Note: the PDK is modified. The flow below ran on ASAP7 with modified .lib files, in which the cells' delays, pin capacitances and power were randomly rescaled. The results are therefore not those of the original ASAP7. The other PDK files (.lef, .gds, wire RC) are unchanged.

===== src/rtl/stack_sequencer.sv =====
// stack_sequencer
//   Multi-cycle PUSH/POP engine. Walks an 8-bit register mask and moves each
//   selected register between the register file and data memory using a
//   full-descending stack of 32-bit words. It finishes with a one-cycle SP
//   write and holds busy high while it is active so that the core stalls.
//
// Ports
//   clk, reset                 clock, async active-high reset
//   start, op_pop, reg_mask,   request (sampled in IDLE only)
//   sp_in
//   rd_addr / rd_data          register-file read port (PUSH)
//   reg_wr_en/addr/data        register-file write strobe (POP)
//   mem_req/we/addr/wdata      memory request, held until mem_ack
//   mem_ack / mem_rdata        memory handshake / load data
//   wr_sp / wr_sp_data         final SP update strobe
//   busy, done, err            status
module stack_sequencer #(
  parameter logic [31:0] SP_LIMIT = 32'h0000_1000,
  parameter logic [31:0] SP_BASE  = 32'h0000_2000
) (
  input  logic        clk,
  input  logic        reset,
  input  logic        start,
  input  logic        op_pop,
  input  logic [7:0]  reg_mask,
  input  logic [31:0] sp_in,
  output logic [2:0]  rd_addr,
  input  logic [31:0] rd_data,
  output logic        reg_wr_en,
  output logic [2:0]  reg_wr_addr,
  output logic [31:0] reg_wr_data,
  output logic        mem_req,
  output logic        mem_we,
  output logic [31:0] mem_addr,
  output logic [31:0] mem_wdata,
  input  logic        mem_ack,
  input  logic [31:0] mem_rdata,
  output logic        wr_sp,
  output logic [31:0] wr_sp_data,
  output logic        busy,
  output logic        done,
  output logic        err
);

  localparam logic [2:0] S_IDLE  = 3'd0;
  localparam logic [2:0] S_CHECK = 3'd1;
  localparam logic [2:0] S_SEL   = 3'd2;
  localparam logic [2:0] S_MEM   = 3'd3;
  localparam logic [2:0] S_WB    = 3'd4;
  localparam logic [2:0] S_FIN   = 3'd5;

  logic [2:0]  state;
  logic        op_q;
  logic [7:0]  mask_q;
  logic [31:0] ptr_q;    // starts at sp_in; walks to the final SP
  logic [3:0]  n_q;
  logic        err_q;
  logic        skip_q;   // finish without SP write (error or empty mask)
  logic [2:0]  cur_q;
  logic [31:0] addr_q;
  logic [31:0] wdata_q;
  logic [31:0] rdata_q;

  function automatic logic [2:0] hi_idx(input logic [7:0] m);
    logic [2:0] r;
    r = '0;
    for (int i = 0; i < 8; i++) if (m[i]) r = i[2:0];
    return r;
  endfunction

  function automatic logic [2:0] lo_idx(input logic [7:0] m);
    logic [2:0] r;
    r = '0;
    for (int i = 7; i >= 0; i--) if (m[i]) r = i[2:0];
    return r;
  endfunction

  function automatic logic [3:0] popcnt(input logic [7:0] m);
    logic [3:0] c;
    c = '0;
    for (int i = 0; i < 8; i++) c = c + {3'b000, m[i]};
    return c;
  endfunction

  // PUSH drains from the top register down, POP from the bottom up, so a
  // POP of the same mask restores what a PUSH saved.
  logic [2:0] sel_idx;
  assign sel_idx = op_q ? lo_idx(mask_q) : hi_idx(mask_q);

  logic [7:0] mask_left;
  assign mask_left = mask_q & ~(8'b0000_0001 << cur_q);

  // 33-bit arithmetic so that an SP wrap past 0 or 2^32 counts as an error.
  logic [32:0] sp_w, four_n, sp_dn, sp_up;
  logic        chk_bad;
  assign sp_w    = {1'b0, ptr_q};
  assign four_n  = {27'b0, n_q, 2'b00};
  assign sp_dn   = sp_w - four_n;
  assign sp_up   = sp_w + four_n;
  assign chk_bad = (ptr_q[1:0] != 2'b00) ||
                   (!op_q && (sp_dn[32] || sp_dn < {1'b0, SP_LIMIT})) ||
                   ( op_q && (sp_up > {1'b0, SP_BASE}));

  always_ff @(posedge clk or posedge reset) begin
    if (reset) begin
      state   <= S_IDLE;
      op_q    <= 1'b0;
      mask_q  <= '0;
      ptr_q   <= '0;
      n_q     <= '0;
      err_q   <= 1'b0;
      skip_q  <= 1'b0;
      cur_q   <= '0;
      addr_q  <= '0;
      wdata_q <= '0;
      rdata_q <= '0;
    end else begin
      case (state)
        S_IDLE: if (start) begin
          op_q   <= op_pop;
          mask_q <= reg_mask;
          ptr_q  <= sp_in;
          n_q    <= popcnt(reg_mask);
          err_q  <= 1'b0;
          skip_q <= 1'b0;
          state  <= S_CHECK;
        end
        S_CHECK: begin
          if (chk_bad) begin
            err_q  <= 1'b1;
            skip_q <= 1'b1;
            state  <= S_FIN;
          end else if (mask_q == 8'h00) begin
            skip_q <= 1'b1;
            state  <= S_FIN;
          end else begin
            state  <= S_SEL;
          end
        end
        S_SEL: begin
          cur_q <= sel_idx;
          if (!op_q) begin
            // full-descending: pre-decrement, then store
            ptr_q   <= ptr_q - 32'd4;
            addr_q  <= ptr_q - 32'd4;
            wdata_q <= rd_data;
          end else begin
            addr_q  <= ptr_q;
            ptr_q   <= ptr_q + 32'd4;
          end
          state <= S_MEM;
        end
        S_MEM: if (mem_ack) begin
          mask_q <= mask_left;
          if (op_q) begin
            rdata_q <= mem_rdata;
            state   <= S_WB;
          end else begin
            state   <= (mask_left == 8'h00) ? S_FIN : S_SEL;
          end
        end
        S_WB:    state <= (mask_q == 8'h00) ? S_FIN : S_SEL;
        S_FIN:   state <= S_IDLE;
        default: state <= S_IDLE;
      endcase
    end
  end

  // Strobes decode straight from state so that an async reset drops them at once.
  assign busy        = (state != S_IDLE);
  assign done        = (state == S_FIN);
  assign err         = done & err_q;
  assign wr_sp       = done & ~skip_q;
  assign wr_sp_data  = wr_sp ? ptr_q : 32'h0;
  assign mem_req     = (state == S_MEM);
  assign mem_we      = mem_req & ~op_q;
  assign mem_addr    = addr_q;
  assign mem_wdata   = wdata_q;
  assign reg_wr_en   = (state == S_WB);
  assign reg_wr_addr = cur_q;
  assign reg_wr_data = rdata_q;
  assign rd_addr     = (state == S_SEL) ? sel_idx : 3'd0;

endmodule


===== config.mk =====
export PLATFORM = asap7
export DESIGN_NAME = stack_sequencer
export DESIGN_NICKNAME = d
export VERILOG_FILES = /design/src/rtl/stack_sequencer.sv
export SDC_FILE = /design/constraint.sdc
export NUM_CORES = 1
export LEC_CHECK = 0
export BC_NLDM_LIB_FILES = /design/modified/asap7sc7p5t_AO_RVT_FF_nldm_211120.lib /design/modified/asap7sc7p5t_INVBUF_RVT_FF_nldm_220122.lib /design/modified/asap7sc7p5t_OA_RVT_FF_nldm_211120.lib /design/modified/asap7sc7p5t_SIMPLE_RVT_FF_nldm_211120.lib /design/modified/asap7sc7p5t_SEQ_RVT_FF_nldm_220123.lib
export BUFFER_PORTS_ARGS = -buffer_cell BUFx2_ASAP7_75t_R
export CAP_MARGIN = 20
export CORE_ASPECT_RATIO = 1.25
export CORE_MARGIN = 1
export CORE_UTILIZATION = 35
export CORNER = BC
export CTS_CLUSTER_SIZE = 16
export DETAILED_ROUTE_END_ITERATION = 10
export SYNTH_ARGS = -nofsm -noshare
export SYNTH_HDL_FRONTEND = slang
export SYNTH_SLANG_ARGS = --single-unit

===== constraint.sdc =====
# times in ps, capacitances in fF
create_clock -name clk -period 410 [get_ports clk]
set_input_delay 20.5 -clock clk [delete_from_list [all_inputs] [get_ports clk]]
set_output_delay 20.5 -clock clk [all_outputs]
set_load 2 [all_outputs]

===== asap7_excerpts/config.mk =====
# Some lines of asap7/config.mk
# The design's config.mk overrides what is set with ?=.
export DONT_USE_CELLS          = *x1p*_ASAP7* *xp*_ASAP7*
export DONT_USE_CELLS          += SDF* ICG*
export IO_PLACER_H             ?= M4
export IO_PLACER_V             ?= M5
export MIN_ROUTING_LAYER       ?= M2
export MIN_CLK_ROUTING_LAYER   ?= M4
export MAX_ROUTING_LAYER       ?= M7

===== asap7_excerpts/tech.lef =====
# Some lines of asap7/lef/asap7_tech_1x_201209.lef
LAYER M2
  TYPE ROUTING ;
  DIRECTION HORIZONTAL ;
  WIDTH 0.018 ;
  PITCH 0.045 0.036 ;
END M2
LAYER M3
  TYPE ROUTING ;
  DIRECTION VERTICAL ;
  PITCH 0.036 ;
  WIDTH 0.018 ;
END M3
LAYER M4
  TYPE ROUTING ;
  DIRECTION HORIZONTAL ;
  PITCH 0.048 ;
  WIDTH 0.024 ;
END M4
LAYER M5
  TYPE ROUTING ;
  DIRECTION VERTICAL ;
  PITCH 0.048 ;
  WIDTH 0.024 ;
END M5
LAYER M6
  TYPE ROUTING ;
  DIRECTION HORIZONTAL ;
  PITCH 0.064 ;
  WIDTH 0.032 ;
END M6
LAYER M7
  TYPE ROUTING ;
  DIRECTION VERTICAL ;
  PITCH 0.064 ;
  WIDTH 0.032 ;
  TYPE ROUTING ;
  DIRECTION VERTICAL ;
END M7
# Some lines of asap7/lef/asap7sc7p5t_28_R_1x_220121a.lef
SITE asap7sc7p5t
  CLASS CORE ;
  SIZE 0.054 BY 0.270 ;
END asap7sc7p5t

===== asap7_excerpts/setRC.tcl =====
# Some lines of asap7/setRC.tcl
# Resistance in kohm and capacitance in fF, per um of wire. Final timing uses extracted values instead.
set_layer_rc -layer M2 -resistance 4.62311E-02 -capacitance 1.84542E-01
set_layer_rc -layer M3 -resistance 3.63251E-02 -capacitance 1.53955E-01
set_layer_rc -layer M4 -resistance 2.03083E-02 -capacitance 1.89434E-01
set_layer_rc -layer M5 -resistance 1.93005E-02 -capacitance 1.71593E-01
set_layer_rc -layer M6 -resistance 1.18619E-02 -capacitance 1.76146E-01
set_layer_rc -layer M7 -resistance 1.25311E-02 -capacitance 1.47030E-01
set_wire_rc -signal -resistance 3.23151E-02 -capacitance 1.73323E-01
set_wire_rc -clock -resistance 5.13971E-02 -capacitance 1.44549E-01

===== asap7_excerpts/modified/cells.lib =====
/* Modified .lib (not the original ASAP7 values) */
/* An excerpt, not the whole library; the values are the modified ones that the flow read. Cells:
   for some kinds of gate, the type with the most instances after synthesis of the first run. It
   also covers part of the worst setup path after synthesis of the first run. Delay tables are given
   for some arcs of that path, cut to the rows and columns near its slews and loads. Where several
   tables fit an arc's edges, the slowest sets its delay; tables that set no delay on this path are
   left out. The other tables are samples, cut to their first index points. All files have the units
   and conditions of the first. Other cells, attributes and tables are omitted. */
/* /design/modified/asap7sc7p5t_AO_RVT_FF_nldm_211120.lib (modified) */
library (asap7sc7p5t_AO_RVT_FF_nldm_211120) {
  delay_model : table_lookup;
  capacitive_load_unit (1,ff);
  leakage_power_unit : "1pW";
  time_unit : "1ps";
  voltage_unit : "1V";
  nom_voltage : 0.77;
  lu_table_template (delay_template_7x7_x1) {
    variable_1 : input_net_transition;
    variable_2 : total_output_net_capacitance;
  }
  cell (AO21x1_ASAP7_75t_R) {
    area : 0.08748;
    leakage_power () {
      value : 43.468;
    }
    pin (Y) {
      direction : output;
      function : "(A1 * A2) + (B)";
    }
    pin (A1) {
      direction : input;
      capacitance : 0.874211;
    }
    pin (A2) {
      direction : input;
      capacitance : 0.894184;
    }
    pin (B) {
      direction : input;
      capacitance : 0.894593;
    }
  }
  cell (AO22x2_ASAP7_75t_R) {
    area : 0.1458;
    pin (Y) {
      direction : output;
      function : "(A1 * A2) + (B1 * B2)";
      timing () {
        related_pin : "A1";
        timing_sense : positive_unate;
        timing_type : combinational;
        when : "(A2 * !B1 * !B2)";
        cell_rise (delay_template_7x7_x1) {
          index_1 ("20, 40, 80");
          index_2 ("1.44, 2.88");
          values ( \
            "26.3939, 29.8426", \
            "30.4135, 33.921", \
            "36.2871, 39.8943" \
          );
        }
      }
    }
    pin (A1) {
      direction : input;
      capacitance : 0.807513;
    }
    pin (A2) {
      direction : input;
      capacitance : 0.877645;
    }
    pin (B1) {
      direction : input;
      capacitance : 0.859227;
    }
    pin (B2) {
      direction : input;
      capacitance : 0.91476;
    }
  }
}
/* /design/modified/asap7sc7p5t_INVBUF_RVT_FF_nldm_220122.lib (modified) */
library (asap7sc7p5t_INVBUF_RVT_FF_nldm_211120) {
  lu_table_template (delay_template_7x7_x1) {
    variable_1 : input_net_transition;
    variable_2 : total_output_net_capacitance;
  }
  cell (BUFx2_ASAP7_75t_R) {
    area : 0.0729;
    leakage_power () {
      value : 39.1404;
    }
    pin (Y) {
      direction : output;
      function : "A";
    }
    pin (A) {
      direction : input;
      capacitance : 0.715532;
    }
  }
  cell (BUFx5_ASAP7_75t_R) {
    area : 0.11664;
    pin (Y) {
      direction : output;
      function : "A";
      timing () {
        related_pin : "A";
        timing_sense : positive_unate;
        timing_type : combinational;
        cell_fall (delay_template_7x7_x1) {
          index_1 ("10, 20, 40, 80");
          index_2 ("5.76, 11.52, 23.04");
          values ( \
            "26.3319, 30.9306, 38.8945", \
            "30.8974, 35.4462, 43.394", \
            "38.6741, 43.3674, 51.3659", \
            "49.5305, 54.524, 62.7433" \
          );
        }
      }
    }
    pin (A) {
      direction : input;
      capacitance : 0.860064;
    }
  }
  cell (INVx1_ASAP7_75t_R) {
    area : 0.04374;
    leakage_power () {
      value : 13.6988;
    }
    pin (Y) {
      direction : output;
      function : "!A";
      timing () {
        related_pin : "A";
        timing_sense : negative_unate;
        timing_type : combinational;
        cell_rise (delay_template_7x7_x1) {
          index_1 ("5, 10, 20");
          index_2 ("1.44, 2.88");
          values ( \
            "6.32393, 9.73535", \
            "7.80744, 11.2035", \
            "10.2836, 14.3061" \
          );
        }
      }
    }
    pin (A) {
      direction : input;
      capacitance : 0.758925;
    }
  }
}
/* /design/modified/asap7sc7p5t_OA_RVT_FF_nldm_211120.lib (modified) */
library (asap7sc7p5t_OA_RVT_FF_nldm_211120) {
  lu_table_template (delay_template_7x7_x1) {
    variable_1 : input_net_transition;
    variable_2 : total_output_net_capacitance;
  }
  power_lut_template (power_template_7x7_x1) {
    variable_1 : input_transition_time;
    variable_2 : total_output_net_capacitance;
  }
  cell (OA211x2_ASAP7_75t_R) {
    area : 0.11664;
    pin (Y) {
      direction : output;
      function : "(A1 * B * C) + (A2 * B * C)";
      timing () {
        related_pin : "B";
        timing_sense : positive_unate;
        timing_type : combinational;
        when : "(A1 * !A2 * C)";
        cell_rise (delay_template_7x7_x1) {
          index_1 ("5, 10");
          index_2 ("1.44, 2.88, 5.76");
          values ( \
            "28.3791, 32.4598, 39.2427", \
            "29.8267, 33.9061, 40.6919" \
          );
        }
      }
    }
    pin (A1) {
      direction : input;
      capacitance : 0.622341;
    }
    pin (A2) {
      direction : input;
      capacitance : 0.655982;
    }
    pin (B) {
      direction : input;
      capacitance : 0.50257;
    }
    pin (C) {
      direction : input;
      capacitance : 0.51435;
    }
  }
  cell (OA21x2_ASAP7_75t_R) {
    area : 0.10206;
    leakage_power () {
      value : 56.8286;
    }
    pin (Y) {
      direction : output;
      function : "(A1 * B) + (A2 * B)";
      internal_power () {
        related_pin : "B";
        when : "(!A1 * A2)";
        rise_power (power_template_7x7_x1) {
          index_1 ("5, 10, 20");
          index_2 ("1.44, 2.88, 5.76");
          values ( \
            "0.156981, 0.164246, 0.172341", \
            "0.152715, 0.159498, 0.168024", \
            "0.149277, 0.15413, 0.15712" \
          );
        }
      }
    }
    pin (A1) {
      direction : input;
      capacitance : 0.711111;
    }
    pin (A2) {
      direction : input;
      capacitance : 0.745763;
    }
    pin (B) {
      direction : input;
      capacitance : 0.731769;
    }
  }
}
/* /design/modified/asap7sc7p5t_SIMPLE_RVT_FF_nldm_211120.lib (modified) */
library (asap7sc7p5t_SIMPLE_RVT_FF_nldm_250407) {
  lu_table_template (delay_template_7x7) {
    variable_1 : input_net_transition;
    variable_2 : total_output_net_capacitance;
  }
  power_lut_template (power_template_7x7) {
    variable_1 : input_transition_time;
    variable_2 : total_output_net_capacitance;
  }
  cell (AND3x1_ASAP7_75t_R) {
    area : 0.08748;
    cell_leakage_power : 43.2031;
    leakage_power () {
      value : 43.2031;
    }
    pin (Y) {
      direction : output;
      function : "(A * B * C)";
    }
    pin (A) {
      direction : input;
      capacitance : 0.823186;
    }
    pin (B) {
      direction : input;
      capacitance : 0.771683;
    }
    pin (C) {
      direction : input;
      capacitance : 0.813225;
    }
  }
  cell (AND4x1_ASAP7_75t_R) {
    area : 0.10206;
    pin (Y) {
      direction : output;
      function : "(A * B * C * D)";
      timing () {
        related_pin : "B";
        timing_sense : positive_unate;
        timing_type : combinational;
        cell_rise (delay_template_7x7) {
          index_1 ("10, 20, 40");
          index_2 ("0.72, 1.44");
          values ( \
            "20.1857, 22.9273", \
            "22.056, 24.7917", \
            "25.0031, 27.8176" \
          );
        }
      }
    }
    pin (A) {
      direction : input;
      capacitance : 0.828563;
    }
    pin (B) {
      direction : input;
      capacitance : 0.773462;
    }
    pin (C) {
      direction : input;
      capacitance : 0.77126;
    }
    pin (D) {
      direction : input;
      capacitance : 0.793871;
    }
  }
  cell (FAx1_ASAP7_75t_R) {
    area : 0.20412;
    cell_leakage_power : 94.5295;
    leakage_power () {
      value : 94.5295;
    }
    pin (CON) {
      direction : output;
      function : "(!A * !B) + (!A * !CI) + (!B * !CI)";
    }
    pin (SN) {
      direction : output;
      function : "(A * B * !CI) + (A * !B * CI) + (!A * B * CI) + (!A * !B * !CI)";
      timing () {
        related_pin : "CON";
        timing_sense : negative_unate;
        timing_type : combinational_rise;
        when : "(!A * !B * CI)";
        cell_rise (delay_template_7x7) {
          index_1 ("20, 40");
          index_2 ("0.72, 1.44");
          values ( \
            "17.053, 21.4795", \
            "22.1465, 28.0016" \
          );
        }
      }
    }
    pin (A) {
      direction : input;
      capacitance : 2.18631;
    }
    pin (B) {
      direction : input;
      capacitance : 2.39892;
    }
    pin (CI) {
      direction : input;
      capacitance : 1.76688;
    }
  }
  cell (NAND2x1_ASAP7_75t_R) {
    area : 0.08748;
    cell_leakage_power : 26.2882;
    leakage_power () {
      value : 26.2882;
    }
    pin (Y) {
      direction : output;
      function : "(!A) + (!B)";
      timing () {
        related_pin : "A";
        timing_sense : negative_unate;
        timing_type : combinational;
        cell_rise (delay_template_7x7) {
          index_1 ("5, 10");
          index_2 ("0.72, 1.44");
          values ( \
            "7.28964, 9.17177", \
            "8.83034, 10.7237" \
          );
        }
      }
      internal_power () {
        related_pin : "B";
        rise_power (power_template_7x7) {
          index_1 ("5, 10, 20");
          index_2 ("0.72, 1.44");
          values ( \
            "0.186474, 0.203877", \
            "0.170076, 0.185174", \
            "0.164278, 0.17331" \
          );
        }
      }
    }
    pin (A) {
      direction : input;
      capacitance : 1.26241;
    }
    pin (B) {
      direction : input;
      capacitance : 1.26424;
    }
  }
  cell (NOR2x1_ASAP7_75t_R) {
    area : 0.08748;
    cell_leakage_power : 29.3587;
    leakage_power () {
      value : 29.3587;
    }
    pin (Y) {
      direction : output;
      function : "(!A * !B)";
      timing () {
        related_pin : "A";
        timing_sense : negative_unate;
        timing_type : combinational;
        cell_rise (delay_template_7x7) {
          index_1 ("5, 10, 20");
          index_2 ("0.72, 1.44");
          values ( \
            "6.93307, 8.86336", \
            "8.1784, 10.1703", \
            "9.78279, 12.1577" \
          );
        }
      }
    }
    pin (A) {
      direction : input;
      capacitance : 1.57969;
    }
    pin (B) {
      direction : input;
      capacitance : 1.60108;
    }
  }
  cell (OR3x1_ASAP7_75t_R) {
    area : 0.08748;
    cell_leakage_power : 44.4121;
    leakage_power () {
      value : 44.4121;
    }
    pin (Y) {
      direction : output;
      function : "(A) + (B) + (C)";
      timing () {
        related_pin : "A";
        timing_sense : positive_unate;
        timing_type : combinational;
        cell_rise (delay_template_7x7) {
          index_1 ("5, 10, 20");
          index_2 ("0.72, 1.44");
          values ( \
            "8.08828, 9.77354", \
            "9.22768, 10.9151", \
            "10.784, 12.4957" \
          );
        }
      }
    }
    pin (A) {
      direction : input;
      capacitance : 0.77136;
    }
    pin (B) {
      direction : input;
      capacitance : 0.723561;
    }
    pin (C) {
      direction : input;
      capacitance : 0.762596;
    }
  }
  cell (TIEHIx1_ASAP7_75t_R) {
    area : 0.04374;
    cell_leakage_power : 0.475665;
    leakage_power () {
      value : 0.475665;
    }
    pin (H) {
      direction : output;
      function : "1";
    }
  }
  cell (XNOR2x2_ASAP7_75t_R) {
    area : 0.16038;
    cell_leakage_power : 72.5516;
    leakage_power () {
      value : 72.5516;
    }
    pin (Y) {
      direction : output;
      function : "(A * B) + (!A * !B)";
      timing () {
        related_pin : "A";
        timing_sense : non_unate;
        timing_type : combinational;
        cell_rise (delay_template_7x7) {
          index_1 ("5, 10, 20");
          index_2 ("1.44, 2.88");
          values ( \
            "27.1632, 30.1335", \
            "28.6768, 31.6542", \
            "31.3259, 34.2995" \
          );
        }
      }
    }
    pin (A) {
      direction : input;
      capacitance : 1.0606;
    }
    pin (B) {
      direction : input;
      capacitance : 0.994053;
    }
  }
}
/* /design/modified/asap7sc7p5t_SEQ_RVT_FF_nldm_220123.lib (modified) */
library (asap7sc7p5t_SEQ_RVT_FF_nldm_220123) {
  lu_table_template (delay_template_7x7) {
    variable_1 : input_net_transition;
    variable_2 : total_output_net_capacitance;
  }
  power_lut_template (passive_power_template_7x1) {
    variable_1 : input_transition_time;
  }
  cell (DFFASRHQNx1_ASAP7_75t_R) {
    area : 0.37908;
    leakage_power () {
      value : 85.802;
    }
    pin (QN) {
      direction : output;
      function : "IQN";
      timing () {
        related_pin : "CLK";
        timing_sense : non_unate;
        timing_type : rising_edge;
        cell_fall (delay_template_7x7) {
          index_1 ("5, 10");
          index_2 ("2.88, 5.76");
          values ( \
            "43.4836, 52.4426", \
            "44.9139, 53.8702" \
          );
        }
      }
    }
    pin (CLK) {
      direction : input;
      capacitance : 0.503152;
      internal_power () {
        when : "(!D * !RESETN * !SETN * !QN)";
        rise_power (passive_power_template_7x1) {
          index_1 ("5, 10, 20");
          values ( \
            "0.264255, 0.260431, 0.256728" \
          );
        }
      }
    }
    pin (D) {
      direction : input;
      capacitance : 0.623429;
    }
    pin (RESETN) {
      direction : input;
      capacitance : 0.802909;
    }
    pin (SETN) {
      direction : input;
      capacitance : 1.16446;
    }
    ff (IQN,IQNN) {
      clear : "!SETN";
      clocked_on : "CLK";
      next_state : "!D";
      preset : "!RESETN";
    }
  }
}

(results with the modified .lib)
==> Use of the excerpt's cells after synthesis of the first run <==
{ "synth_cells_by_type": {"columns": ["cell_type", "n", "total_area_um2"], "rows": [
  ["INVx1", 172, 7.523],
  ["DFFASRHQNx1", 149, 56.483],
  ["OA21x2", 134, 13.676],
  ["NAND2x1", 113, 9.885],
  ["AO21x1", 93, 8.136],
  ["BUFx2", 76, 5.540],
  ["AND3x1", 64, 5.599],
  ["NOR2x1", 45, 3.937],
  ["XNOR2x2", 44, 7.057],
  ["OR3x1", 38, 3.324],
  ["AND4x1", 19, 1.939],
  ["OA211x2", 16, 1.866],
  ["FAx1", 5, 1.021],
  ["AO22x2", 1, 0.146],
  ["BUFx5", 1, 0.117],
  ["TIEHIx1", 1, 0.044],
  ["other types (32)", 243, 29.218],
  ["all cells", 1214, 155.510]
]} }

==> Slew, load and delay along the worst setup path after synthesis of the first run <==
Ideal clock, no wire load.
{ "synth_path_start": {"kind": "flip-flop to flip-flop", "launch_clock_arrival_ps": 0.0} }
{ "synth_arcs": {"columns": ["cell_type", "arc", "edge_in_out", "input_slew_ps", "load_fF", "arc_delay_ps", "t_out_ps"], "rows": [
  ["DFFASRHQNx1", "CLK -> QN", "rise -> fall", 0.0, 5.43, 50.0, 50.0],
  ["BUFx5", "A -> Y", "fall -> fall", 36.2, 10.41, 41.0, 90.9],
  ["MAJx2", "B -> Y", "fall -> fall", 21.4, 0.76, 32.0, 123.0],
  ["INVx1", "A -> Y", "fall -> rise", 10.8, 1.76, 8.8, 131.7],
  ["FAx1", "CI -> CON", "rise -> fall", 11.8, 1.06, 19.2, 150.9],
  ["FAx1", "CON -> SN", "fall -> rise", 34.5, 0.73, 20.8, 171.7],
  ["AND2x2", "B -> Y", "rise -> rise", 36.1, 0.50, 18.9, 190.6],
  ["OA211x2", "B -> Y", "rise -> rise", 6.2, 2.13, 30.7, 221.3],
  ["AO211x2", "A1 -> Y", "rise -> rise", 17.5, 0.77, 30.9, 252.2],
  ["AND4x1", "C -> Y", "rise -> rise", 10.3, 0.71, 20.9, 273.1],
  ["AND5x1", "A -> Y", "rise -> rise", 9.8, 1.60, 26.9, 300.0],
  ["AND4x1", "B -> Y", "rise -> rise", 16.4, 0.89, 22.0, 322.0],
  ["AO21x2", "B -> Y", "rise -> rise", 10.9, 5.04, 25.6, 347.6],
  ["AO22x2", "A1 -> Y", "rise -> rise", 25.5, 0.62, 25.5, 373.1]
]} }
{ "synth_path_end": {"arrival_time_ps": 373.1, "t_required_ps": 396.1, "path_slack_ps": 23.0} }

(results with the modified .lib)
==> impl_metrics.xml, run 1 <==
<?xml version="1.0" encoding="UTF-8"?>
<metrics>
  <group name="outcome">
    <metric name="outcome" unit="">completed</metric>
  </group>
  <group name="floorplanning">
    <metric name="num_rows" unit="">86</metric>
    <metric name="ports_placed_on_the_boundary" unit="">250</metric>
    <metric name="die_w" unit="µm">20.9</metric>
    <metric name="initial_utilization" unit="%">35.6</metric>
    <metric name="core_area" unit="µm²">436</metric>
    <metric name="floorplan.die.height" unit="µm">25.6</metric>
    <metric name="floorplan.die_area" unit="µm²">533</metric>
  </group>
  <group name="grt">
    <metric name="maximum_number_of_pins_on_one_net_before_global_route_repair" unit="">56</metric>
    <metric name="grt-ovfl-total" unit="">0</metric>
    <metric name="grt_first_pass_wirelength" unit="µm">7030</metric>
    <metric name="gr-usage-all-layers" unit="%">10.4</metric>
    <metric name="vias_in_the_first_global_route" unit="">13300</metric>
  </group>
  <group name="placement">
    <metric name="post-dp-hpwl" unit="µm">3310</metric>
    <metric name="placedInstanceArea" unit="µm²">182</metric>
    <metric name="port_buffers" unit="">249</metric>
    <metric name="globalplace.congestion" unit="">0.605</metric>
  </group>
  <group name="sta">
    <metric name="fin_setup_tns" unit="ps">0</metric>
    <metric name="final-setup-viol-count" unit="">0</metric>
    <metric name="slew_violations" unit="">0</metric>
    <metric name="unrepaired_setup_endpoints_after_global_routing" unit="">no</metric>
    <metric name="hold_viol" unit="">0</metric>
    <metric name="final_period_minus_worst_setup_slack" unit="ps">395</metric>
    <metric name="clock_skew_after_layout" unit="ps">7.91</metric>
    <metric name="tightest_slew" unit="ps">178</metric>
    <metric name="maxClockFrequency" unit="MHz">2530</metric>
    <metric name="final_worst_path_cycle_share" unit="%">96.4</metric>
    <metric name="slew-limit-headroom" unit="%">44.4</metric>
  </group>
  <group name="synthesis">
    <metric name="seq_area_frac_synth" unit="%">36.3</metric>
    <metric name="synth.ff_latch_count" unit="">149</metric>
    <metric name="synth_fa_ha_area_share" unit="%">0.741</metric>
    <metric name="netlist_area" unit="µm²">156</metric>
    <metric name="async_flop_share" unit="%">100</metric>
    <metric name="synthesis.yosys.warnings" unit="">1</metric>
    <metric name="synth_xor_xnor_area_share" unit="%">6.00</metric>
    <metric name="netlist_instances" unit="">1214</metric>
    <metric name="synthSimpleGateAreaFrac" unit="%">22.8</metric>
    <metric name="postSynthAreaPerCell" unit="µm²">0.128</metric>
    <metric name="synth_cell_type_count" unit="">48</metric>
    <metric name="synth_compound_area_share" unit="%">24.1</metric>
    <metric name="synth-main-ff-cell" unit="">DFFASRHQNx1_ASAP7_75t_R</metric>
    <metric name="synth_comb_area_leader" unit="">compound AO/OA/AOI/OAI gates</metric>
  </group>
  <group name="setup_path">
    <metric name="endpoint_kind" unit="">flip-flop</metric>
    <metric name="worst_setup_path_endpoint" unit="">state[0]</metric>
    <metric name="worstPathRequired" unit="ps">484</metric>
    <metric name="worst_r2r_startpoint" unit="">ptr_q[3]</metric>
    <metric name="cp-startpoint" unit="">ptr_q[3]</metric>
    <metric name="regToRegEndpoint" unit="">state[0]</metric>
    <metric name="r2r.worst_path.cells" unit="">10</metric>
    <metric name="cp_slowest_stage_delay" unit="ps">53</metric>
    <metric name="signal_arrival_time_at_the_worst_endpoint" unit="ps">469</metric>
    <metric name="startpoint_type" unit="">flip-flop</metric>
    <metric name="setup.reg_to_reg.worst_slack" unit="ps">15</metric>
    <metric name="largest_fanout_of_any_net_on_the_critical_path" unit="">12</metric>
    <metric name="critical_path.slowest_cell" unit="">DFFASRHQNx1_ASAP7_75t_R</metric>
    <metric name="worstSetupPathType" unit="">reg -&gt; reg</metric>
    <metric name="cells_along_the_critical_path" unit="">BUFx3 -&gt; AO211x2 -&gt; AO31x2 -&gt; AND4x1 -&gt; XNOR2x2 -&gt; OR5x1 -&gt; OR4x1 -&gt; AO21x2 -&gt; AOI21x1 -&gt; BUFx2</metric>
  </group>
  <group name="detailed_routing">
    <metric name="antenna_left" unit="">0</metric>
    <metric name="m4_length" unit="µm">470</metric>
    <metric name="dr.max_layer_used" unit="">M5</metric>
    <metric name="post_drt_via_cell_ratio" unit="">6.77</metric>
    <metric name="vias" unit="">14100</metric>
    <metric name="avgRoutedWirePerCell" unit="µm">2.22</metric>
    <metric name="post-route-drc-count" unit="">0</metric>
    <metric name="detail_route.iter0.violations" unit="">252</metric>
    <metric name="m3_length" unit="µm">2380</metric>
    <metric name="detailedRoute.firstPassIterationCount" unit="">4</metric>
    <metric name="m2Wirelength" unit="µm">1650</metric>
    <metric name="routed_wirelength" unit="µm">4640</metric>
  </group>
  <group name="clocking">
    <metric name="clockRootBuffer" unit="">BUFx8_ASAP7_75t_R</metric>
    <metric name="htreeDepth" unit="">4</metric>
    <metric name="total_clock_buffers_created_by_cts" unit="">17</metric>
    <metric name="clkTransAtPathRegs" unit="ps">16</metric>
    <metric name="post_cts_resized" unit="">0</metric>
    <metric name="cts.sinks" unit="">149</metric>
    <metric name="postCtsSetupRepairBufs" unit="">0</metric>
    <metric name="max-clock-path-buffers" unit="">2</metric>
    <metric name="clock_latency" unit="ps">92</metric>
    <metric name="cts_tree" unit="">done</metric>
  </group>
  <group name="final_layout">
    <metric name="most-common-layout-cells" unit="">571 x BUFx2_ASAP7_75t_R, 171 x INVx1_ASAP7_75t_R, 149 x DFFASRHQNx1_ASAP7_75t_R, 149 x TIEHIx1_ASAP7_75t_R, 134 x OA21x2_ASAP7_75t_R</metric>
    <metric name="final_cell_area" unit="µm²">212</metric>
    <metric name="area_grow_syn2layout" unit="%">36.6</metric>
    <metric name="final_core_utilization" unit="%">48.7</metric>
    <metric name="antenna_cells_inserted" unit="">0</metric>
    <metric name="fin_nets" unit="">2018</metric>
    <metric name="drive_above_1_share" unit="%">49.2</metric>
    <metric name="layout_commonest_cell" unit="">BUFx2_ASAP7_75t_R</metric>
  </group>
  <group name="power">
    <metric name="max-vdd-ir-drop" unit="V">0.00690</metric>
    <metric name="p_leak" unit="nW">57.2</metric>
    <metric name="power.density" unit="mW/mm²">22700</metric>
  </group>
  <group name="min_path">
    <metric name="hold_class" unit="">in -&gt; reg</metric>
  </group>
  <group name="flow_run">
    <metric name="timing.max_cap.violations" unit="">0</metric>
  </group>
</metrics>
[state kept, by name, summed over array words and instances (netlist names)]
register and cells:
ptr_q 32, mem_addr 32, skip_q 1, mem_wdata 32, n_q 4, mask_q 8
state 3, op_q 1, reg_wr_data 32, reg_wr_addr 3, err_q 1
[report_power, final]
| group | leakage (nW) | total (W) | internal [W] | switching [W] |
|---|---|---|---|---|
| clock | 2.77 | 0.000792 | 0.000503 | 0.000290 |
| sequential | 8.10 | 0.00109 | 0.000760 | 0.000328 |
| combinational | 46.4 | 0.00293 | 0.00138 | 0.00155 |
[logic make-up (layout without fill, tap and decap cells)]
logic type               after synthesis  after routing
AND/OR/NAND/NOR                      387            387
AO/OA/AOI/OAI                        344            344
buffers and inverters                269            823
flip-flops                           149            149
XOR/XNOR                              58             58
adder cells (fa/ha/maj)                6              6
other                                  1            149
[synth_stat cells (all sizes together), types with 12 or more instances]
library cell	count	share of area, %
INV	174	4.9
AND2	48	2.7
AND4	19	1.2
OR2	13	0.73
BUF	95	5.0
DFFASRHQN	149	36
OA211	16	1.2
NOR2	45	2.5
AND3	64	3.6
XOR2	12	1.2
NAND2	113	6.4
OAI21	28	2.1
OA21	134	8.8
OR3	39	2.2
OR4	23	1.5
AO21	94	5.3
XNOR2	46	4.8
[final cells by class]
cell class              count  area (µm²)
fillers                  2307         224
multi-input cells         795        83.6
flip-flops and latches    149        56.5
repair buffers            618        46.4
inverters                 174        7.68
tie cells                 149        6.52
clock buffers              17        5.31
well taps                 172        5.02
clock inverters            14        1.37
[worst min path at each step]
stage / from / to / slack, ps / cells after the start
detailed placement: reset / mem_wdata[14] / 40 / 2
finish: sp_in[1] / ptr_q[1] / 5 / 5
global route: rd_data[21] / mem_wdata[21] / 3 / 5
global placement: mem_addr[6] / mem_addr[6] / 40 / 1
CTS: rd_data[21] / mem_wdata[21] / 0.02 / 5
floorplan: reg_mask[1] / mask_q[1] / 29 / 1
[per-layer routing]
metal  track usage (%)  vias to the layer above
M7                   0                        -
M6                   0                        0
M1                   -                     5286
M3                22.9                      934
M4                2.54                      132
M2                22.5                     7782
M5                2.58                        0
[stage by stage]
stage	total power, W	std cells	worst slack, ps	hold WS (ps)
after detailed placement	0.00373	1735	6.61	40.0
after global routing	0.00497	2088	9.05	2.67
final	0.00481	2088	14.8	5.09
after global placement	0.00371	1734	5.55	40.1
after CTS	0.00480	2088	19.8	0.0206
after floorplan	0.00320	1362	23.0	28.6
[worst max-delay path, delay by kind of cell (launching register included)]
family                    cells  cell delay, ps
AOI/OAI and AO/OA             4             138
and+or+nand+nor               3              84
buffers and inverters         2              61
DFF                           1              53
xor gates and xnor gates      1              33
[repair_timing]
| action | in CTS | in global routing |
|---|---|---|
| hold endpoints to repair | 154 | 0 |
| hold buffers | 322 | 0 |
| setup endpoints to repair | 0 | 0 |
Power figures use the tool's default switching activity.
==> inputs of run 2 (changes only) <==
--- a/config.mk
+++ b/config.mk
@@ -8,12 +8,15 @@
 export BC_NLDM_LIB_FILES = /design/modified/asap7sc7p5t_AO_RVT_FF_nldm_211120.lib /design/modified/asap7sc7p5t_INVBUF_RVT_FF_nldm_220122.lib /design/modified/asap7sc7p5t_OA_RVT_FF_nldm_211120.lib /design/modified/asap7sc7p5t_SIMPLE_RVT_FF_nldm_211120.lib /design/modified/asap7sc7p5t_SEQ_RVT_FF_nldm_220123.lib
 export BUFFER_PORTS_ARGS = -buffer_cell BUFx2_ASAP7_75t_R
 export CAP_MARGIN = 20
+export CELL_PAD_IN_SITES_DETAIL_PLACEMENT = 1
+export CELL_PAD_IN_SITES_GLOBAL_PLACEMENT = 1
 export CORE_ASPECT_RATIO = 1.25
 export CORE_MARGIN = 1
 export CORE_UTILIZATION = 35
 export CORNER = BC
 export CTS_CLUSTER_SIZE = 16
 export DETAILED_ROUTE_END_ITERATION = 10
+export PLACE_DENSITY_LB_ADDON = 0.1
 export SYNTH_ARGS = -nofsm -noshare
 export SYNTH_HDL_FRONTEND = slang
 export SYNTH_SLANG_ARGS = --single-unit
(results with the modified .lib)
==> run 2 against run 1 <==
Largest power group unchanged. Utilization about the same. Count of clock-buffer cells in the layout increased by 4. Wire length increased by 7.4%. Critical endpoint is now wr_sp_data[18]. Highest routed layer unchanged. Cell count decreased by 0.29%. Critical path type is now reg -> out.
==> impl_metrics.xml, run 2 (synthesized netlist as in run 1, its figures left out) <==
<?xml version="1.0" encoding="UTF-8"?>
<metrics>
  <group name="outcome">
    <metric name="outcome" unit="">completed</metric>
  </group>
  <group name="grt">
    <metric name="vias_in_the_first_global_route" unit="">13800</metric>
    <metric name="maximum_number_of_pins_on_one_net_before_global_route_repair" unit="">45</metric>
    <metric name="grt_first_pass_wirelength" unit="µm">7630</metric>
    <metric name="grt-ovfl-total" unit="">0</metric>
    <metric name="gr-usage-all-layers" unit="%">11.4</metric>
  </group>
  <group name="clocking">
    <metric name="cts_tree" unit="">done</metric>
    <metric name="postCtsSetupRepairBufs" unit="">0</metric>
    <metric name="clkTransAtPathRegs" unit="ps">15</metric>
    <metric name="clock_latency" unit="ps">91</metric>
    <metric name="htreeDepth" unit="">4</metric>
    <metric name="cts.sinks" unit="">149</metric>
    <metric name="max-clock-path-buffers" unit="">2</metric>
    <metric name="total_clock_buffers_created_by_cts" unit="">17</metric>
    <metric name="clockRootBuffer" unit="">BUFx8_ASAP7_75t_R</metric>
  </group>
  <group name="power">
    <metric name="max-vdd-ir-drop" unit="V">0.00602</metric>
    <metric name="power.density" unit="mW/mm²">22900</metric>
    <metric name="p_leak" unit="nW">57.5</metric>
  </group>
  <group name="min_path">
    <metric name="hold_path_startpoint" unit="">sp_in[25]</metric>
    <metric name="worstHoldEndpoint" unit="">ptr_q[25]</metric>
    <metric name="hold_class" unit="">in -&gt; reg</metric>
    <metric name="hold-path-cell-count" unit="">6</metric>
  </group>
  <group name="final_layout">
    <metric name="fin_cells" unit="">2082</metric>
    <metric name="fillCellCount" unit="">3166</metric>
    <metric name="most-common-layout-cells" unit="">554 x BUFx2_ASAP7_75t_R, 171 x INVx1_ASAP7_75t_R, 149 x DFFASRHQNx1_ASAP7_75t_R, 149 x TIEHIx1_ASAP7_75t_R, 134 x OA21x2_ASAP7_75t_R</metric>
    <metric name="area_grow_syn2layout" unit="%">36.5</metric>
    <metric name="fin_nets" unit="">2011</metric>
    <metric name="layout_commonest_cell" unit="">BUFx2_ASAP7_75t_R</metric>
    <metric name="antenna_cells_inserted" unit="">0</metric>
    <metric name="drive_above_1_share" unit="%">49.1</metric>
  </group>
  <group name="sta">
    <metric name="slew_violations" unit="">0</metric>
    <metric name="final-setup-viol-count" unit="">0</metric>
    <metric name="hold_viol" unit="">0</metric>
    <metric name="maxClockFrequency" unit="MHz">2550</metric>
    <metric name="clock_skew_after_layout" unit="ps">7.22</metric>
    <metric name="unrepaired_setup_endpoints_after_global_routing" unit="">no</metric>
    <metric name="fin_setup_tns" unit="ps">0</metric>
    <metric name="tightest_slew" unit="ps">179</metric>
    <metric name="final_period_minus_worst_setup_slack" unit="ps">392</metric>
    <metric name="final_worst_path_cycle_share" unit="%">95.7</metric>
    <metric name="slew-limit-headroom" unit="%">44.0</metric>
  </group>
  <group name="setup_path">
    <metric name="largest_fanout_of_any_net_on_the_critical_path" unit="">14</metric>
    <metric name="startpoint_type" unit="">flip-flop</metric>
    <metric name="cp-startpoint" unit="">state[1]</metric>
    <metric name="endpoint_kind" unit="">output port</metric>
    <metric name="worst-path-buf-inv" unit="">2</metric>
    <metric name="setup.reg_to_reg.worst_slack" unit="ps">21</metric>
    <metric name="worstSetupPathType" unit="">reg -&gt; out</metric>
    <metric name="critical_path.slowest_cell" unit="">DFFASRHQNx1_ASAP7_75t_R</metric>
    <metric name="timing.critical_path.max_delay_family" unit="">simple AND/OR/NAND/NOR gates</metric>
    <metric name="worstPathRequired" unit="ps">390</metric>
    <metric name="regToRegEndpoint" unit="">state[0]</metric>
    <metric name="signal_arrival_time_at_the_worst_endpoint" unit="ps">372</metric>
    <metric name="cp_slowest_stage_delay" unit="ps">74</metric>
    <metric name="r2r.worst_path.cells" unit="">10</metric>
    <metric name="worst_r2r_startpoint" unit="">n_q[1]</metric>
    <metric name="cells_along_the_critical_path" unit="">BUFx3 -&gt; AND3x1 -&gt; NAND2x1 -&gt; NOR2x1 -&gt; BUFx2</metric>
  </group>
  <group name="floorplanning">
    <metric name="die_w" unit="µm">20.9</metric>
    <metric name="ports_placed_on_the_boundary" unit="">250</metric>
    <metric name="core_area" unit="µm²">436</metric>
    <metric name="num_rows" unit="">86</metric>
    <metric name="floorplan.die.height" unit="µm">25.6</metric>
    <metric name="initial_utilization" unit="%">35.6</metric>
    <metric name="floorplan.die_area" unit="µm²">533</metric>
  </group>
  <group name="detailed_routing">
    <metric name="detail_route.iter0.violations" unit="">287</metric>
    <metric name="detailedRoute.firstPassIterationCount" unit="">6</metric>
    <metric name="antenna_left" unit="">0</metric>
    <metric name="avgRoutedWirePerCell" unit="µm">2.39</metric>
    <metric name="routed_wirelength" unit="µm">4980</metric>
    <metric name="post-route-drc-count" unit="">0</metric>
    <metric name="vias" unit="">14000</metric>
    <metric name="post_drt_via_cell_ratio" unit="">6.73</metric>
  </group>
  <group name="placement">
    <metric name="globalplace.congestion" unit="">0.575</metric>
    <metric name="port_buffers" unit="">249</metric>
    <metric name="dpl.cell_count" unit="">1748</metric>
    <metric name="post-dp-hpwl" unit="µm">3600</metric>
  </group>
  <group name="flow_run">
    <metric name="timing.max_cap.violations" unit="">0</metric>
  </group>
</metrics>
-- run 2: area by class of cell --
class	count	area (µm²)	share of cell area, %
multi-input cells	795	83.6	39.4
tie cells	149	6.52	3.07
well taps	172	5.02	2.36
repair buffers	611	46.5	21.9
clock buffers	21	5.64	2.66
inverters	174	7.68	3.62
flip-flops and latches	149	56.5	26.6
clock inverters	11	0.860	0.405
-- run 2: how the worst max path moves through the flow --
| stage | slack (ps) | endpoint | cells past startpoint |
|---|---|---|---|
| global route | 3 | wr_sp_data[18] | 5 |
| global placement | 7 | n_q[2] | 13 |
| floorplan | 23 | state[1] | 12 |
| detailed placement | 3 | n_q[2] | 13 |
| CTS | 9 | wr_sp_data[18] | 5 |
| finish | 18 | wr_sp_data[18] | 5 |
-- run 2: per-stage QoR --
step | util [%] | hold slack, ps | instance area [µm²] | total power, W | setup slack [ps]
after floorplan | - | 28.6 | 162 | 0.00320 | 23.0
after CTS | 48.6 | 0.193 | 212 | 0.00487 | 8.54
after detailed placement | 42.1 | 40.3 | 184 | 0.00379 | 2.70
after global placement | 41.9 | 40.1 | 183 | 0.00377 | 7.30
final | 48.6 | 0.444 | 212 | 0.00486 | 17.5
after global routing | 48.6 | 0.679 | 212 | 0.00503 | 3.49
-- run 2: tightest hold or removal path, stage by stage --
cell and delay (ps):
BUFx2_ASAP7_75t_R 14, BUFx2_ASAP7_75t_R 17, INVx1_ASAP7_75t_R 6, AO32x1_ASAP7_75t_R 22
NAND2x1_ASAP7_75t_R 6, OA21x2_ASAP7_75t_R 17
-- run 2: what timing repair did --
action	CTS	global route
hold buffers	302	0
setup endpoints to repair	0	0
gates resized for setup	0	0
hold endpoints to repair	261	0
-- run 2: where the power goes --
part | internal, W | switching [W]
sequential | 0.000760 | 0.000326
clock | 0.000516 | 0.000279
combinational | 0.00140 | 0.00157
-- run 2: per-layer routing --
metal,GRT usage [%],up-vias,routed length [µm]
M4,2.73,141,377
M6,0,0,0
M2,23.4,7847,1790
M5,3.02,0,156
M7,0,-,0
M3,26.0,741,2650
M1,-,5275,-
==> inputs of run 3 (changes only) <==
--- a/config.mk
+++ b/config.mk
@@ -17,6 +17,7 @@
 export CTS_CLUSTER_SIZE = 16
 export DETAILED_ROUTE_END_ITERATION = 10
 export PLACE_DENSITY_LB_ADDON = 0.1
+export RECOVER_POWER = 100
 export SYNTH_ARGS = -nofsm -noshare
 export SYNTH_HDL_FRONTEND = slang
 export SYNTH_SLANG_ARGS = --single-unit
(results with the modified .lib)
==> run 3 against run 2 <==
Design area decreased by 0.66%. Non-clock buffer count unchanged. Utilization decreased by 0.32 points. Via count increased by 0.39%. Power decreased by 0.40%. Sequential power about the same. Highest routed layer unchanged.
==> impl_metrics.xml, run 3 (synthesized netlist as in run 1, its figures left out) <==
<?xml version="1.0" encoding="UTF-8"?>
<metrics>
  <group name="outcome">
    <metric name="outcome" unit="">completed</metric>
  </group>
  <group name="detailed_routing">
    <metric name="m4_length" unit="µm">363</metric>
    <metric name="detailedRoute.firstPassIterationCount" unit="">4</metric>
    <metric name="routed_wirelength" unit="µm">4980</metric>
    <metric name="vias" unit="">14100</metric>
    <metric name="post_drt_via_cell_ratio" unit="">6.75</metric>
    <metric name="avgRoutedWirePerCell" unit="µm">2.39</metric>
    <metric name="m2Wirelength" unit="µm">1800</metric>
    <metric name="m3_length" unit="µm">2660</metric>
    <metric name="antenna_left" unit="">0</metric>
    <metric name="detail_route.iter0.violations" unit="">294</metric>
    <metric name="post-route-drc-count" unit="">0</metric>
  </group>
  <group name="final_layout">
    <metric name="antenna_cells_inserted" unit="">0</metric>
    <metric name="fin_nets" unit="">2011</metric>
    <metric name="area_grow_syn2layout" unit="%">35.6</metric>
    <metric name="layout_commonest_cell" unit="">BUFx2_ASAP7_75t_R</metric>
    <metric name="most-common-layout-cells" unit="">574 x BUFx2_ASAP7_75t_R, 172 x INVx1_ASAP7_75t_R, 149 x DFFASRHQNx1_ASAP7_75t_R, 149 x TIEHIx1_ASAP7_75t_R, 134 x OA21x2_ASAP7_75t_R</metric>
    <metric name="drive_above_1_share" unit="%">48.9</metric>
  </group>
  <group name="floorplanning">
    <metric name="floorplan.die_area" unit="µm²">533</metric>
    <metric name="initial_utilization" unit="%">35.6</metric>
    <metric name="num_rows" unit="">86</metric>
    <metric name="floorplan.die.height" unit="µm">25.6</metric>
    <metric name="ports_placed_on_the_boundary" unit="">250</metric>
    <metric name="core_area" unit="µm²">436</metric>
    <metric name="die_w" unit="µm">20.9</metric>
  </group>
  <group name="power">
    <metric name="switching_power" unit="W">0.00218</metric>
    <metric name="switching_share" unit="%">45.0</metric>
    <metric name="power.density" unit="mW/mm²">23000</metric>
    <metric name="max-vdd-ir-drop" unit="V">0.00600</metric>
    <metric name="share_clk_of_total_power" unit="%">16.4</metric>
    <metric name="totalPowerFinal" unit="W">0.00484</metric>
    <metric name="cell_internal_pwr" unit="W">0.00266</metric>
    <metric name="share_seq_of_total_power" unit="%">22.4</metric>
    <metric name="p_leak" unit="nW">56.5</metric>
    <metric name="comb_power_share" unit="%">61.1</metric>
  </group>
  <group name="sta">
    <metric name="final_period_minus_worst_setup_slack" unit="ps">396</metric>
    <metric name="unrepaired_setup_endpoints_after_global_routing" unit="">no</metric>
    <metric name="tightest_slew" unit="ps">214</metric>
    <metric name="fin_setup_tns" unit="ps">0</metric>
    <metric name="final.hold.worst_slack" unit="ps">1.24</metric>
    <metric name="maxClockFrequency" unit="MHz">2530</metric>
    <metric name="final_worst_path_cycle_share" unit="%">96.6</metric>
    <metric name="clock_skew_after_layout" unit="ps">8.33</metric>
    <metric name="slew-limit-headroom" unit="%">33.1</metric>
    <metric name="slew_violations" unit="">0</metric>
    <metric name="final-setup-viol-count" unit="">0</metric>
    <metric name="hold_viol" unit="">0</metric>
  </group>
  <group name="placement">
    <metric name="port_buffers" unit="">249</metric>
    <metric name="globalplace.congestion" unit="">0.575</metric>
    <metric name="post-dp-hpwl" unit="µm">3600</metric>
  </group>
  <group name="grt">
    <metric name="grt_first_pass_wirelength" unit="µm">7630</metric>
    <metric name="maximum_number_of_pins_on_one_net_before_global_route_repair" unit="">45</metric>
    <metric name="gr-usage-all-layers" unit="%">11.4</metric>
    <metric name="grt-ovfl-total" unit="">0</metric>
    <metric name="vias_in_the_first_global_route" unit="">13800</metric>
  </group>
  <group name="clocking">
    <metric name="total_clock_buffers_created_by_cts" unit="">17</metric>
    <metric name="clockRootBuffer" unit="">BUFx8_ASAP7_75t_R</metric>
    <metric name="cts.sinks" unit="">149</metric>
    <metric name="postCtsSetupRepairBufs" unit="">0</metric>
    <metric name="htreeDepth" unit="">4</metric>
    <metric name="clkTransAtPathRegs" unit="ps">15</metric>
    <metric name="cts_tree" unit="">done</metric>
    <metric name="clock_latency" unit="ps">92</metric>
    <metric name="max-clock-path-buffers" unit="">2</metric>
    <metric name="post_cts_resized" unit="">0</metric>
  </group>
  <group name="setup_path">
    <metric name="critical_path.slowest_cell" unit="">DFFASRHQNx1_ASAP7_75t_R</metric>
    <metric name="cp_slowest_stage_delay" unit="ps">58</metric>
    <metric name="signal_arrival_time_at_the_worst_endpoint" unit="ps">471</metric>
    <metric name="worstSetupPathType" unit="">reg -&gt; reg</metric>
    <metric name="worstPathRequired" unit="ps">485</metric>
    <metric name="endpoint_kind" unit="">flip-flop</metric>
    <metric name="largest_fanout_of_any_net_on_the_critical_path" unit="">7</metric>
    <metric name="startpoint_type" unit="">flip-flop</metric>
    <metric name="cells_along_the_critical_path" unit="">XNOR2x2 -&gt; OA21x2 -&gt; AO32x2 -&gt; OR2x2 -&gt; OA33x2 -&gt; OR5x1 -&gt; OR4x1 -&gt; AO21x1 -&gt; AOI21x1 -&gt; BUFx2</metric>
  </group>
  <group name="min_path">
    <metric name="hold_class" unit="">in -&gt; reg</metric>
  </group>
  <group name="flow_run">
    <metric name="timing.max_cap.violations" unit="">0</metric>
  </group>
</metrics>
## run 3: cell count changes in the layout (fill, tap and decap cells not counted), moves of 2 or more
cell,delta
BUFx6f_ASAP7_75t_R,-5
BUFx24_ASAP7_75t_R,-2
BUFx3_ASAP7_75t_R,-13
BUFx2_ASAP7_75t_R,+20
## run 3: per-layer routing
metal  up-vias  GRT usage [%]  share of wire (%)
M2        7901           23.4                 36
M7           -              0                  0
M1        5275              -                  -
M6           0              0                  0
M4         148           2.73                7.3
M5           0           3.02                3.2
M3         735           26.0                 53
## run 3: critical path: cells and delay by family, from the launching register on
family / cells / cell delay, ps
compound gates: 5 / 177
simple gates: 3 / 69
flops: 1 / 58
xor+xnor: 1 / 50
buf+inv: 1 / 22
## run 3: layout make-up
class                   instances  area [µm²]
fillers                      3175         226
multi-input cells             795        83.5
flip-flops and latches        149        56.5
repair buffers                611        45.2
inverters                     174        7.65
tie cells                     149        6.52
clock buffers                  21        5.64
well taps                     172        5.02
clock inverters                11       0.860
## run 3: power by group through the flow
stage / clock network (W) / logic, W / registers, W
after CTS: 0.000809 / 0.00297 / 0.00108
after detailed placement: 0 / 0.00269 / 0.00109
final: 0.000795 / 0.00296 / 0.00109
after global placement: 0 / 0.00268 / 0.00109
after floorplan: 0 / 0.00222 / 0.000981
after global routing: 0.000828 / 0.00308 / 0.00111
## run 3: repair_timing
item / CTS / global route
endpoints found under the hold margin: 261 / 0
setup endpoints to repair: 0 / 0
hold buffers: 302 / 0
## run 3: through the flow
stage / instances / utilization, % / area (µm²) / worst slack, ps
after floorplan: 1362 / - / 162 / 23.0
after global placement: 1746 / 41.9 / 183 / 7.30
after detailed placement: 1748 / 42.1 / 184 / 2.70
after CTS: 2082 / 48.6 / 212 / 8.54
after global routing: 2082 / 48.3 / 211 / 4.06
final: 2082 / 48.3 / 211 / 14.0
## run 3: worst paths after layout
kind	startpoint	slack [ps]	endpoint	cells past startpoint
max	n_q[1]	14	state[0]	10
min	sp_in[25]	1	ptr_q[25]	6
max reg2reg	n_q[1]	14	state[0]	10
min reg2reg	mem_addr[6]	41	mem_addr[6]	1
max in group asynchronous	reset	316	ptr_q[11]	5
min in group asynchronous	reset	13	mem_addr[15]	5
